$ cat src/rtl/uart_pkg.sv
// Shared definitions for the UART receive path.
//   uart_state_t   : receiver FSM state encoding
//   UART_DATA_BITS : payload bits per frame (8N1)
//   UART_CNT_W     : width of the per-bit down counter
package uart_pkg;

    localparam int UART_DATA_BITS = 8;
    localparam int UART_CNT_W     = 16;

    typedef enum logic [2:0] {
        IDLE  = 3'd0,
        START = 3'd1,
        DATA  = 3'd2,
        STOP  = 3'd3,
        BREAK = 3'd4
    } uart_state_t;

endpackage

$ cat src/rtl/uart_sync.sv
// Multi-flop synchronizer for an asynchronous single-bit input.
// Every stage resets to 1 so an idle-high line never looks active out of reset.
//   clk  : sampling clock
//   srst : synchronous active-high reset
//   din  : asynchronous input
//   dout : synchronized output (last stage)
module uart_sync #(
    parameter int SYNC_STAGES = 2
) (
    input  logic clk,
    input  logic srst,
    input  logic din,
    output logic dout
);

    logic [SYNC_STAGES-1:0] sync_reg;

    generate
        for (genvar gi = 0; gi < SYNC_STAGES; gi++) begin : g_stage
            if (gi == 0) begin : g_first
                always_ff @(posedge clk) begin
                    if (srst) sync_reg[gi] <= 1'b1;
                    else      sync_reg[gi] <= din;
                end
            end else begin : g_next
                always_ff @(posedge clk) begin
                    if (srst) sync_reg[gi] <= 1'b1;
                    else      sync_reg[gi] <= sync_reg[gi-1];
                end
            end
        end
    endgenerate

    assign dout = sync_reg[SYNC_STAGES-1];

endmodule

$ cat src/rtl/uart_rx.sv
// 8N1 UART receiver with a one-entry holding register (valid/ready).
// Build option: define UART_RX_CTS_EN to drive cts_n high while the holding
// register is full; otherwise cts_n is tied low.
//   clk_core  : core clock, all logic on rising edge
//   reset     : synchronous active-high reset
//   rx        : asynchronous serial input, idle high
//   rx_data   : received byte, valid while rx_valid=1
//   rx_valid  : holding register full
//   rx_ready  : core pops the holding register when rx_valid & rx_ready
//   frame_err : one-cycle pulse, stop bit sampled low
//   overrun   : one-cycle pulse, completed byte dropped (register full)
//   cts_n     : flow control toward host
module uart_rx
    import uart_pkg::*;
#(
    parameter int CLKS_PER_BIT = 347,
    parameter int SYNC_STAGES  = 2
) (
    input  logic       clk_core,
    input  logic       reset,
    input  logic       rx,
    output logic [7:0] rx_data,
    output logic       rx_valid,
    input  logic       rx_ready,
    output logic       frame_err,
    output logic       overrun,
    output logic       cts_n
);

    localparam logic [UART_CNT_W-1:0] HALF_LOAD = UART_CNT_W'(CLKS_PER_BIT / 2 - 1);
    localparam logic [UART_CNT_W-1:0] FULL_LOAD = UART_CNT_W'(CLKS_PER_BIT - 1);

    logic                      rx_s;
    uart_state_t               state_reg, state_next;
    logic [UART_CNT_W-1:0]     cnt_reg, cnt_next;
    logic [2:0]                bit_idx_reg, bit_idx_next;
    logic [UART_DATA_BITS-1:0] shift_reg, shift_next;
    logic                      deliver_reg, deliver_next;
    logic                      frame_err_reg, frame_err_next;
    logic [UART_DATA_BITS-1:0] rx_data_reg;
    logic                      rx_valid_reg;
    logic                      overrun_reg;

    uart_sync #(.SYNC_STAGES(SYNC_STAGES)) u_sync (
        .clk  (clk_core),
        .srst (reset),
        .din  (rx),
        .dout (rx_s)
    );

    always_ff @(posedge clk_core) begin
        if (reset) begin
            state_reg     <= IDLE;
            cnt_reg       <= '0;
            bit_idx_reg   <= '0;
            shift_reg     <= '0;
            deliver_reg   <= 1'b0;
            frame_err_reg <= 1'b0;
        end else begin
            state_reg     <= state_next;
            cnt_reg       <= cnt_next;
            bit_idx_reg   <= bit_idx_next;
            shift_reg     <= shift_next;
            deliver_reg   <= deliver_next;
            frame_err_reg <= frame_err_next;
        end
    end

    always_comb begin
        state_next     = state_reg;
        cnt_next       = cnt_reg;
        bit_idx_next   = bit_idx_reg;
        shift_next     = shift_reg;
        deliver_next   = 1'b0;
        frame_err_next = 1'b0;
        unique case (state_reg)
            IDLE: begin
                if (!rx_s) begin
                    cnt_next   = HALF_LOAD;
                    state_next = START;
                end
            end
            START: begin
                if (cnt_reg == '0) begin
                    if (!rx_s) begin
                        cnt_next     = FULL_LOAD;
                        bit_idx_next = '0;
                        state_next   = DATA;
                    end else begin
                        // Start bit did not survive to mid-bit: a glitch.
                        state_next = IDLE;
                    end
                end else begin
                    cnt_next = cnt_reg - 1'b1;
                end
            end
            DATA: begin
                if (cnt_reg == '0) begin
                    // LSB arrives first; shifting in at the top leaves bit 0 at [0].
                    shift_next = {rx_s, shift_reg[UART_DATA_BITS-1:1]};
                    cnt_next   = FULL_LOAD;
                    if (bit_idx_reg == 3'd7) state_next = STOP;
                    else                     bit_idx_next = bit_idx_reg + 1'b1;
                end else begin
                    cnt_next = cnt_reg - 1'b1;
                end
            end
            STOP: begin
                if (cnt_reg == '0) begin
                    if (rx_s) begin
                        deliver_next = 1'b1;
                        state_next   = IDLE;
                    end else begin
                        frame_err_next = 1'b1;
                        state_next     = BREAK;
                    end
                end else begin
                    cnt_next = cnt_reg - 1'b1;
                end
            end
            BREAK: begin
                // Wait for the line to return high so a held-low break
                // is not mistaken for a stream of start bits.
                if (rx_s) state_next = IDLE;
            end
            default: state_next = IDLE;
        endcase
    end

    // Holding register: a delivery wins over a pop in the same cycle.
    always_ff @(posedge clk_core) begin
        if (reset) begin
            rx_data_reg  <= '0;
            rx_valid_reg <= 1'b0;
            overrun_reg  <= 1'b0;
        end else begin
            overrun_reg <= 1'b0;
            if (deliver_reg) begin
                if (!rx_valid_reg || rx_ready) begin
                    rx_data_reg  <= shift_reg;
                    rx_valid_reg <= 1'b1;
                end else begin
                    overrun_reg <= 1'b1;
                end
            end else if (rx_valid_reg && rx_ready) begin
                rx_valid_reg <= 1'b0;
            end
        end
    end

    assign rx_data   = rx_data_reg;
    assign rx_valid  = rx_valid_reg;
    assign frame_err = frame_err_reg;
    assign overrun   = overrun_reg;

`ifdef UART_RX_CTS_EN
    logic cts_reg;
    always_ff @(posedge clk_core) begin
        if (reset) cts_reg <= 1'b0;
        else       cts_reg <= rx_valid_reg;
    end
    assign cts_n = cts_reg;
`else
    assign cts_n = 1'b0;
`endif

endmodule

$ cat config.mk
export PLATFORM = ihp-sg13g2
export DESIGN_NAME = uart_rx
export DESIGN_NICKNAME = d
export VERILOG_FILES = /design/src/rtl/uart_pkg.sv /design/src/rtl/uart_sync.sv /design/src/rtl/uart_rx.sv
export SDC_FILE = /design/constraint.sdc
export NUM_CORES = 1
export LEC_CHECK = 0
export BUFFER_PORTS_ARGS = -buffer_cell sg13g2_buf_4
export CAP_MARGIN = 30
export CORE_ASPECT_RATIO = 1.1
export CORE_UTILIZATION = 50
export DETAILED_ROUTE_END_ITERATION = 10
export PLACE_DENSITY = 0.7
export SLEW_MARGIN = 30
export SYNTH_ARGS = -nofsm -noshare
export SYNTH_HDL_FRONTEND = slang
export SYNTH_HIERARCHICAL = 1
export SYNTH_SLANG_ARGS = --single-unit
$ cat constraint.sdc
create_clock -name clk_core -period 2.69 [get_ports clk_core]
set_clock_uncertainty 0.05 [all_clocks]
set_input_delay 0.4035 -clock clk_core [delete_from_list [all_inputs] [get_ports clk_core]]
set_output_delay 0.4035 -clock clk_core [all_outputs]
set_load 0.01 [all_outputs]
# Word level (Yosys, flattened, before mapping)
# Cells that the tools add are included.
op_classes:
  n_eq_ne: 16
  n_bitwise: 3
  addsub: 2
  n_reduce_logical: 16
  muxes: 26
op_table:
  columns: ["cell", "count"]
  rows:
  - ["$mux W16", 5]
  - ["$pmux W16 S4", 1]
  - ["$mux W3", 11]
  - ["$logic_not A16 Y1", 1]
  - ["$ne A2 B2 Y1 const B", 8]
  - ["$sub A16 B1 Y16 const B", 1]
  - ["$pmux W3 S5", 1]
  - ["$eq A3 B2 Y1 const B", 2]
  - ["$eq A3 B3 Y1 const B", 2]
  - ["$mux W1", 6]
  - ["$pmux W3 S2", 1]
  - ["$reduce_and A2 Y1", 3]
  - ["$reduce_and A6 Y1", 1]
  - ["$reduce_and A5 Y1", 1]
  - ["$ne A2 B1 Y1 const B", 2]
  - ["$reduce_and A4 Y1", 1]
  - ["$reduce_bool A2 Y1", 2]
  - ["$reduce_bool A4 Y1", 1]
  - ["$add A3 B1 Y3 const B", 1]
  - ["$eq A3 B1 Y1 const B", 1]
  - ["$logic_not A3 Y1", 1]
  - ["$ne A3 B3 Y1 const B", 1]
  - ["$not A1 Y1", 3]
  - ["$reduce_or A3 Y1", 1]
  - ["other kinds (5)", 5]
word_totals:
  wordCells: 74
  ff_bits: 44
  input_bits: 4

# Longest topological paths before layout
# Gate-level depths: netlist of run 1.
logic_depth:
  depth_word: 4
  mapped_depth: 9

# Cells and area by module
# The synthesis of run 1 kept the hierarchy.
modules_own_cells:
  columns: ["mod", "n_inst", "cells_each", "area_each_um2"]
  rows:
  - ["uart_rx", 1, 260, 4015.1]
  - ["uart_sync", 1, 5, 123.4]

# Least setup slack after synthesis of run 1
# OpenSTA, ideal clock, no wires.
synth_timing:
  path_type: "flip-flop to flip-flop"
  from: "register cnt_reg[0]"
  to: "register state_reg[1]"
  setup_time_ns: 0.121
  stages_incl_launch_ff: 9
  period_less_slack_ns: 1.397
  setup_slack_ns: 1.293
  t_arrival_ns: 1.226
  path_cell_list: "dfrbpq_1 or3_1 buf_4 or3_2 or3_2 buf_2 nor2_1 mux2_1 nor2_1"
synth_between:
  elab_chain_cells: 3
  elab_cells_between_ends: 5
synth_rtl:
  columns: ["item", "line", "text"]
  rows:
  - ["from (decl)", "uart_rx.sv:35", "logic [UART_CNT_W-1:0] cnt_reg, cnt_next;"]
  - ["from (signal assigned)", "uart_rx.sv:61", "cnt_reg <= cnt_next;"]
  - ["$logic_not A16 Y1 (*)", "uart_rx.sv:84, uart_rx.sv:98, uart_rx.sv:109", null]
  - ["$ne A2 B2 Y1 (no source line)", null, null]
  - ["$reduce_and A6 Y1 (no source line) (*)", null, null]
  - ["to (signal assigned)", "uart_rx.sv:60", "state_reg <= state_next;"]
  - ["to (decl)", "uart_rx.sv:34", "uart_state_t state_reg, state_next;"]
# Mark *: on every way between the ends. The rest lies on a longest branch, timed or not.
# A chain may end at the register's enable or synchronous reset.

# Worst setup path after layout of run 1
layout_timing:
  from: "register cnt_reg[0]"
  to: "register bit_idx_reg[0]"
layout_between:
  elab_chain_cells: 3
  elab_cells_between_ends: 4
layout_rtl:
  columns: ["item", "line", "text"]
  rows:
  - ["$logic_not A16 Y1 (*)", "uart_rx.sv:84, uart_rx.sv:98", null]
  - ["$ne A2 B2 Y1 (no source line)", null, null]
  - ["$reduce_and A5 Y1 (no source line) (*)", null, null]
  - ["to (signal assigned)", "uart_rx.sv:62", "bit_idx_reg <= bit_idx_next;"]
  - ["to (decl)", "uart_rx.sv:36", "logic [2:0] bit_idx_reg, bit_idx_next;"]
# Marks and branches as above.

==> results.toml, run 1 <==
[outcome]
status = "finished clean"

[layout]
largest_reg_flops = 16
final_nets = 333
final.fill_count = 430
syn_to_final_growth_pct = 15.1
fin_cells = 331
final_area_sq_mm = 0.00476
drive_above_1_share_pct = 9.67
n_antenna_cell = 0

[clock_network]
hold_buffers = 0
post_cts_resize_count = 0
cts_sinks = 44
cts_tree = "built"
cts_buffers = 9
clk_latency_ns = 0.23
cts_setup_buffers = 0
cts-root-buf = "buf_4"
clk_pin_slew_worst_paths_ns = 0.05
clockBufferDepth = 2
cts_htree_levels = 3

[floorplan]
ios = 16
dieArea_sq_mm = 0.0159
fp.dieW_microns = 122
die_y_microns = 130
core-area_sq_mm = 0.00784
initial_utilization_pct = 52.8
taps = 0
rows = 24

[yosys]
synth_most_common_cell = "dfrbpq_1"
yosys.area.top_type = "dfrbpq_1"
yosys-top-cells-count = "dfrbpq_1, nand2_1, a21oi_1, nor2_1, nor3_1"
yosysUniqueCellTypes = 33
synthTopCellsByArea = "dfrbpq_1, nand2_1, a21oi_1, nor2_1, nor3_1"
syn_area_per_cell_sq_um = 15.6
yosysWarnings = 4
ys_seq_area_share_pct = 52.1
syn_inst = 265
synth_top_cell_area_share_pct = 52.1
synth-seq-cells = 44
synth-main-ff-cell = "dfrbpq_1"
netlist_area_sq_mm = 0.00414

[grt]
grt_first_pass_wirelength_mm = 11.0
grt_usage_pct = 6.01
overflow = 0
antenna_found_initial = 0
grt_pass1_vias = 1967
grt_max_degree = 9

[timing]
slew_viol_final = 0
fmax_ghz = 0.615
grt_setup_unrepaired = "no"
drv_fanout = 0
worstMarginPinSlew_ns = 0.306
finalSetupTns_ns = 0
hold_viol = 0
setup_viol = 0
finalCritPeriodShare_pct = 60.4
period_minus_slack_ns = 1.63
max-slew-margin-rel_pct = 87.8

[routing]
wl_per_cell_microns = 19.3
wl_metal3_mm = 2.74
drc = 0
wl_metal4_microns = 199
wirelength_mm = 6.38
drt-metal2-wl_mm = 3.44
avgViaCountPerCell = 5.73
antenna_left = 0
first_iter_violations = 108
vias = 1897
dr.pass1.iters = 4

[worst_hold_path]
min_path_type = "flip-flop to flip-flop"
hold_depth = 2

[power]
power_density_mw_per_mm2 = 283
ir_drop_uv = 1740
p_leak_nw = 210

[placement]
post_dp_cell_area_sq_mm = 0.00461
port_buffers = 14
place_hpwl_mm = 4.93
place_congestion = 0.466
dp.cells = 318

[worst_setup_path]
cp-start-kind = "flip-flop"
reg2reg_depth = 7
path_class = "flip-flop to flip-flop"
cp-end-kind = "flip-flop"
required_ns = 2.75
worstPathArrival_ns = 1.69
worst-path-max-fanout = 7

[job]
maxCapViolations = 0
-- cells by family (layout without fill, tap and decap cells) --
family                 Yosys count  count (layout)  synth area share, %
and+or+nand+nor                139             139                 30.2
AOI/OAI and AO/OA               53              53                 12.2
DFF                             44              44                 52.1
buffers and inverters           24              48                 4.08
other                            3              45                0.526
muxes                            2               2                0.877
-- critical path, cell delays in order, from the launching register on --
cell and delay [ns]:
dfrbpq_1 0.22, or3_1 0.24, or3_2 0.24, nor3_2 0.18, buf_1 0.17, nand4_1 0.19
mux2_1 0.17, nor2_2 0.04
-- area by class of cell --
| cell class | instances | area (sq um) | share of cell area, % |
|---|---|---|---|
| clock buffer | 9 | 131 | 2.74 |
| inverter | 10 | 54.4 | 1.14 |
| sequential | 44 | 2160 | 45.2 |
| clock inverter | 4 | 21.8 | 0.457 |
| timing repair buffer | 25 | 283 | 5.94 |
| multi-input combinational | 194 | 1790 | 37.6 |
| tie | 45 | 327 | 6.85 |
-- cells in the final DEF, fill, tap and decap left out, types with 7 or more instances in the layout --
| cell type | instances |
|---|---|
| dfrbpq_1 | 44 |
| buf_1 | 11 |
| tiehi | 44 |
| buf_4 | 23 |
| a21oi_1 | 32 |
| nand2_1 | 43 |
| nor3_1 | 16 |
| nand3_1 | 7 |
| o21ai_1 | 13 |
| inv_1 | 14 |
| nor2_1 | 23 |
-- final timing paths --
| path | from | endpoint | slack [ns] |
|---|---|---|---|
| max reg2reg | cnt_reg[0]$_SDFFE_PP0P_ | bit_idx_reg[0]$_SDFFE_PP0P_ | 1.06 |
| min | cnt_reg[15]$_SDFFE_PP0P_ | cnt_reg[15]$_SDFFE_PP0P_ | 0.23 |
| max | cnt_reg[0]$_SDFFE_PP0P_ | bit_idx_reg[0]$_SDFFE_PP0P_ | 1.06 |
| min reg2reg | cnt_reg[15]$_SDFFE_PP0P_ | cnt_reg[15]$_SDFFE_PP0P_ | 0.23 |
-- where the power goes --
part / internal, W / switching, W
clock: 0.000127 / 0.000141
sequential: 0.000904 / 0.0000101
combinational: 0.0000573 / 0.000109
-- metrics by stage --
| stage | setup WS (ns) | power, W | hold WS, ns | utilization [%] |
|---|---|---|---|---|
| global route | 0.957 | 0.00141 | 0.244 | 60.8 |
| global placement | 1.12 | 0.00109 | 0.218 | 58.8 |
| floorplan | 1.29 | 0.00105 | 0.203 | - |
| finish | 1.06 | 0.00135 | 0.232 | 60.8 |
| CTS | 1.09 | 0.00136 | 0.235 | 60.8 |
| detailed placement | 1.10 | 0.00109 | 0.219 | 58.8 |
-- layer usage --
layer	track usage [%]	vias up	part of all wire, %
Metal2	14.7	833	54
Metal3	9.68	39	43
Metal1	-	1025	-
Metal4	0.113	0	3.1
Metal5	0	-	0
(Power assumes the default switching activity.)
==> run 2, diff against run 1 <==
Clock period 2.69 ns to 1.5 ns, I/O delays scaled along.
==> run 2 against run 1 <==
Worst setup slack worse by 0.98 ns. Register-to-register slack worse by 0.98 ns. Global-route usage about the same. Cell count up 3.0%. Largest power group unchanged. Highest routed layer unchanged.
==> results.toml, run 2 (synthesized netlist as in run 1, its figures left out) <==
[power]
p_sw_w = 0.000473
swShare_pct = 19.4
ir_drop_uv = 3150
power_density_mw_per_mm2 = 500
seqPwrFrac_pct = 67.1
pwr-share-clk_pct = 19.7
p_int_w = 0.00196
p_comb_share_pct = 13.2
p_leak_nw = 203

[timing]
setup_slack_ns = 0.0805
slew_viol_final = 0
finalCritPeriodShare_pct = 94.6
drv_fanout = 0
hold_viol = 0
max-slew-margin-rel_pct = 89.1
period_minus_slack_ns = 1.42
fmax_ghz = 0.704
worstMarginPinSlew_ns = 0.274
setup_viol = 0
grt_setup_unrepaired = "yes"

[grt]
grt_first_pass_wirelength_mm = 10.7
use_metal3_pct = 9.15
antenna_found_initial = 0
grt_busiest_layer = "Metal2"
globalRoutemetal4Util_pct = 0
grt_pass1_vias = 1911
grt_max_degree = 9
grt_use_metal2_pct = 15.3
grt_usage_pct = 5.98
overflow = 0

[routing]
wl_per_cell_microns = 19.6
antenna_left = 0
dr.pass1.iters = 4
avgViaCountPerCell = 5.70
vias = 1942
first_iter_violations = 175
wirelength_mm = 6.70
drc = 0

[worst_hold_path]
min_path_type = "input pin to flip-flop"

[worst_setup_path]
crit_chain = "or4_1 > or3_2 > or3_2 > nor2_1 > mux2_1 > nor2_1"
required_ns = 1.56
critical_path.top_delay_family = "simple AND/OR/NAND/NOR gates"
cpMaxStageDelayCell = "or3_2"
worst-path-max-fanout = 7
path_buf_inv = 0
cp-end-kind = "flip-flop"
cp-start-kind = "flip-flop"
worstPathArrival_ns = 1.48
path_class = "flip-flop to flip-flop"
critical-path-max-stage-delay_ns = 0.24

[clock_network]
cts_sinks = 44
clk_pin_slew_worst_paths_ns = 0.05
cts-root-buf = "buf_4"
clockBufferDepth = 2
cts_htree_levels = 3
cts_tree = "built"
clk_latency_ns = 0.23
cts_buffers = 9

[placement]
post_dp_cell_area_sq_mm = 0.00468
dpl_worst_slack_ns = 0.0910
place_hpwl_mm = 5.15
port_buffers = 14
place_congestion = 0.464

[layout]
n_antenna_cell = 0
final_nets = 343
largest_reg_flops = 16
final_area_sq_mm = 0.00488
final_cell_mix = "dfrbpq_1, tiehi, nand2_1, a21oi_1"
drive_above_1_share_pct = 10.9
syn_to_final_growth_pct = 17.8
utilization_pct = 62.2

[floorplan]
dieArea_sq_mm = 0.0159
taps = 0
initial_utilization_pct = 52.8
ios = 16
rows = 24
die_y_microns = 130
core-area_sq_mm = 0.00784
fp.dieW_microns = 122

[outcome]
status = "finished clean"

[job]
maxCapViolations = 0
==> run 2: through the flow <==
stage	hold slack (ns)	cells	power (W)	TNS (ns)
global route	0.106	341	0.00254	-0.0153
finish	0.131	341	0.00244	0
floorplan	0.203	307	0.00189	0
global placement	0.217	325	0.00196	0
CTS	0.119	338	0.00244	0
detailed placement	0.219	325	0.00196	0
==> run 2: area by class of cell <==
cell class | count | area [sq um]
multi-input combinational | 194 | 1810
sequential | 44 | 2160
fill | 430 | 2960
inverter | 10 | 54.4
clock buffer | 9 | 131
clock inverter | 4 | 21.8
timing repair buffer | 35 | 374
tie | 45 | 327
==> run 2: final timing paths <==
check	cells after the start	to	slack (ns)	startpoint
setup / recovery	6	state_reg[1]$_SDFFE_PP0P_	0.08	cnt_reg[4]$_SDFFE_PP0P_
setup reg to reg	6	state_reg[1]$_SDFFE_PP0P_	0.08	cnt_reg[4]$_SDFFE_PP0P_
hold / removal	2	u_sync/sync_reg[0]$_SDFF_PP1_	0.13	rx
hold reg to reg	2	cnt_reg[15]$_SDFFE_PP0P_	0.23	cnt_reg[15]$_SDFFE_PP0P_
==> run 2: per-layer routing <==
layer / up-vias / share of wire [%] / routed length [microns]
Metal2: 848 / 54 / 3620
Metal5: - / 0 / 0
Metal3: 47 / 41 / 2770
Metal4: 0 / 4.5 / 301
Metal1: 1047 / - / -
==> run 2: timing repair <==
action | in CTS | in global routing
hold endpoints to repair | 0 | 0
resized for setup | 0 | 3
setup buffers | 0 | 3
hold buffers | 0 | 0
endpoints found under the setup margin | 0 | 5
==> run 2: worst reg2reg max path: cells and delay by family, from the launching register on <==
family	cells	stage delay, ns
DFF	1	0.20
and+or+nand+nor	5	0.85
muxes	1	0.19
==> run 2: power groups by stage <==
| stage | Sequential, W | Clock, W | Combinational [W] |
|---|---|---|---|
| after floorplan | 0.00165 | 0 | 0.000239 |
| after global placement | 0.00165 | 0 | 0.000301 |
| after detailed placement | 0.00166 | 0 | 0.000306 |
| after CTS | 0.00163 | 0.000501 | 0.000307 |
| after global routing | 0.00164 | 0.000545 | 0.000359 |
| final | 0.00164 | 0.000481 | 0.000321 |
==> run 3, diff against run 2 <==
Settings changed: CELL_PAD_IN_SITES_DETAIL_PLACEMENT from default to 2, CELL_PAD_IN_SITES_GLOBAL_PLACEMENT from default to 2, CORE_UTILIZATION 50 to 40, PLACE_DENSITY 0.7 to default, PLACE_DENSITY_LB_ADDON from default to 0.1.
==> run 3 against run 2 <==
Global-route usage is 0.42 points higher. Worst hold slack worse by 0.031 ns. Wire length is 21% higher. Die area is 18% higher. Cell area is 1.2% higher. Maximum frequency is 1.3% higher. Worst setup slack better by 0.018 ns. Clock power is 4.6% higher. Critical path depth stayed put. Via count is 1.0% lower. Sequential power hardly changed. Register-to-register slack better by 0.02 ns. Critical endpoint is now shift_reg[2]$_SDFFE_PP0P_. Largest cell class unchanged.
==> results.toml, run 3 (synthesized netlist as in run 1, its figures left out) <==
[outcome]
status = "finished clean"

[grt]
overflow = 0
antenna_found_initial = 0
grt_first_pass_wirelength_mm = 13.3
grt_max_degree = 9
grt_pass1_vias = 2111
grt_usage_pct = 6.40

[timing]
drv_fanout = 0
period_minus_slack_ns = 1.40
worstMarginPinSlew_ns = 0.337
finalSetupTns_ns = 0
hold_viol = 0
slew_viol_final = 0
setup_viol = 0
fmax_ghz = 0.714
max-slew-margin-rel_pct = 86.6
grt_setup_unrepaired = "no"
finalCritPeriodShare_pct = 93.4

[layout]
largest_reg_flops = 16
utilization_pct = 50.1
multi_input_area_sq_mm = 0.00182
drive_above_1_share_pct = 13.7
regArea_sq_mm = 0.00216
final_nets = 346
n_antenna_cell = 0
final.fill_count = 663
syn_to_final_growth_pct = 19.2
final_cell_mix = "dfrbpq_1, tiehi, nand2_1, a21oi_1, buf_4"

[clock_network]
cts_sinks = 44
cts_tree = "built"
clk_latency_ns = 0.23
hold_buffers = 0
cts_buffers = 9
clk_pin_slew_worst_paths_ns = 0.05
cts_htree_levels = 3
cts-root-buf = "buf_4"
clockBufferDepth = 2

[routing]
vias = 1922
drt-metal2-wl_mm = 4.99
dr.pass1.iters = 5
avgViaCountPerCell = 5.59
first_iter_violations = 88
wl_per_cell_microns = 23.7
wl_metal4_microns = 84
wirelength_mm = 8.14
antenna_left = 0
wl_metal3_mm = 3.07
drc = 0

[placement]
place_hpwl_mm = 6.20
place_congestion = 0.463
port_buffers = 14

[worst_setup_path]
crit_top_cell = "or3_2"
crit_chain = "or4_1 > or3_2 > or3_2 > or2_2 > nand2_1 > a21oi_1"
worstPathArrival_ns = 1.46
worst-path-max-fanout = 8
rr_startpoint = "cnt_reg[4]$_SDFFE_PP0P_"
reg2reg_depth = 6
r2r-end = "shift_reg[2]$_SDFFE_PP0P_"
required_ns = 1.56
cp-end-kind = "flip-flop"
path_class = "flip-flop to flip-flop"
critical_path.top_delay_family = "simple AND/OR/NAND/NOR gates"
critical-path-max-stage-delay_ns = 0.24
reg2reg_slack_ns = 0.1
path_buf_inv = 0
cp-start-kind = "flip-flop"
cpMaxStageDelayCell = "or3_2"

[floorplan]
die_y_microns = 142
initial_utilization_pct = 42.0
fp.dieW_microns = 132
rows = 27
taps = 0
core-area_sq_mm = 0.00985
dieArea_sq_mm = 0.0187
ios = 16

[worst_hold_path]
hold_depth = 2
holdPathEnd = "cnt_reg[8]$_SDFFE_PP0P_"
min-delay-start = "reset"
min_path_type = "input pin to flip-flop"

[power]
p_leak_nw = 317
power_density_mw_per_mm2 = 506
ir_drop_uv = 5320

[job]
maxCapViolations = 0
run 3: changes by cell type in the layout (fill, tap and decap cells not counted):
cell and delta:
nor2_2 +1, nor2b_1 +1, a21oi_2 +1, a21oi_1 -1
nor2_1 -1, buf_8 +1, or2_1 -1, buf_2 +7
nor2b_2 -1, buf_1 -5, or2_2 +1
run 3: layout make-up:
| cell class | instances | area share, % |
|---|---|---|
| timing repair buffer | 38 | 8.61 |
| multi-input combinational | 194 | 36.9 |
| inverter | 10 | 1.10 |
| clock buffer | 9 | 2.65 |
| tie | 45 | 6.62 |
| clock inverter | 4 | 0.441 |
| sequential | 44 | 43.7 |
run 3: how the worst max path moves through the flow:
| stage | depth (start not counted) | start | slack, ns | endpoint |
|---|---|---|---|---|
| after floorplan | 8 | cnt_reg[0]$_SDFFE_PP0P_ | 0.10 | state_reg[1]$_SDFFE_PP0P_ |
| after CTS | 7 | cnt_reg[5]$_SDFFE_PP0P_ | 0.03 | cnt_reg[5]$_SDFFE_PP0P_ |
| after global routing | 6 | cnt_reg[5]$_SDFFE_PP0P_ | 0.01 | shift_reg[7]$_SDFFE_PP0P_ |
| after global placement | 7 | cnt_reg[3]$_SDFFE_PP0P_ | 0.07 | cnt_reg[5]$_SDFFE_PP0P_ |
| final | 6 | cnt_reg[4]$_SDFFE_PP0P_ | 0.1 | shift_reg[2]$_SDFFE_PP0P_ |
| after detailed placement | 7 | cnt_reg[3]$_SDFFE_PP0P_ | 0.02 | cnt_reg[1]$_SDFFE_PP0P_ |
run 3: metrics by stage:
stage | instance area, sq um | cells | hold WS, ns | worst slack [ns] | total power [W]
6_report | 4930 | 344 | 0.0995 | 0.0988 | 0.00250
3_5_place_dp | 4690 | 327 | 0.228 | 0.0183 | 0.00198
5_1_grt | 4930 | 344 | 0.0878 | 0.00955 | 0.00260
4_1_cts | 4870 | 342 | 0.0961 | 0.0335 | 0.00249
3_3_place_gp | 4690 | 327 | 0.219 | 0.0741 | 0.00197
2_1_floorplan | 4440 | 307 | 0.203 | 0.103 | 0.00189
run 3: metal layers:
layer | vias up | track usage [%] | part of all wire, %
Metal1 | 1052 | - | -
Metal2 | 860 | 18.6 | 61
Metal5 | - | 0 | 0
Metal3 | 10 | 8.44 | 38
Metal4 | 0 | 0 | 1.0
run 3: where the power goes:
part           switching [W]  internal, W
registers          0.0000151      0.00162
clock network       0.000274     0.000229
logic               0.000231     0.000128
run 3: what timing repair did:
item / 4_1_cts / 5_1_grt
pin swaps: 0 / 2
setup buffers: 2 / 2
gates resized for setup: 0 / 7
endpoints found under the setup margin: 1 / 17
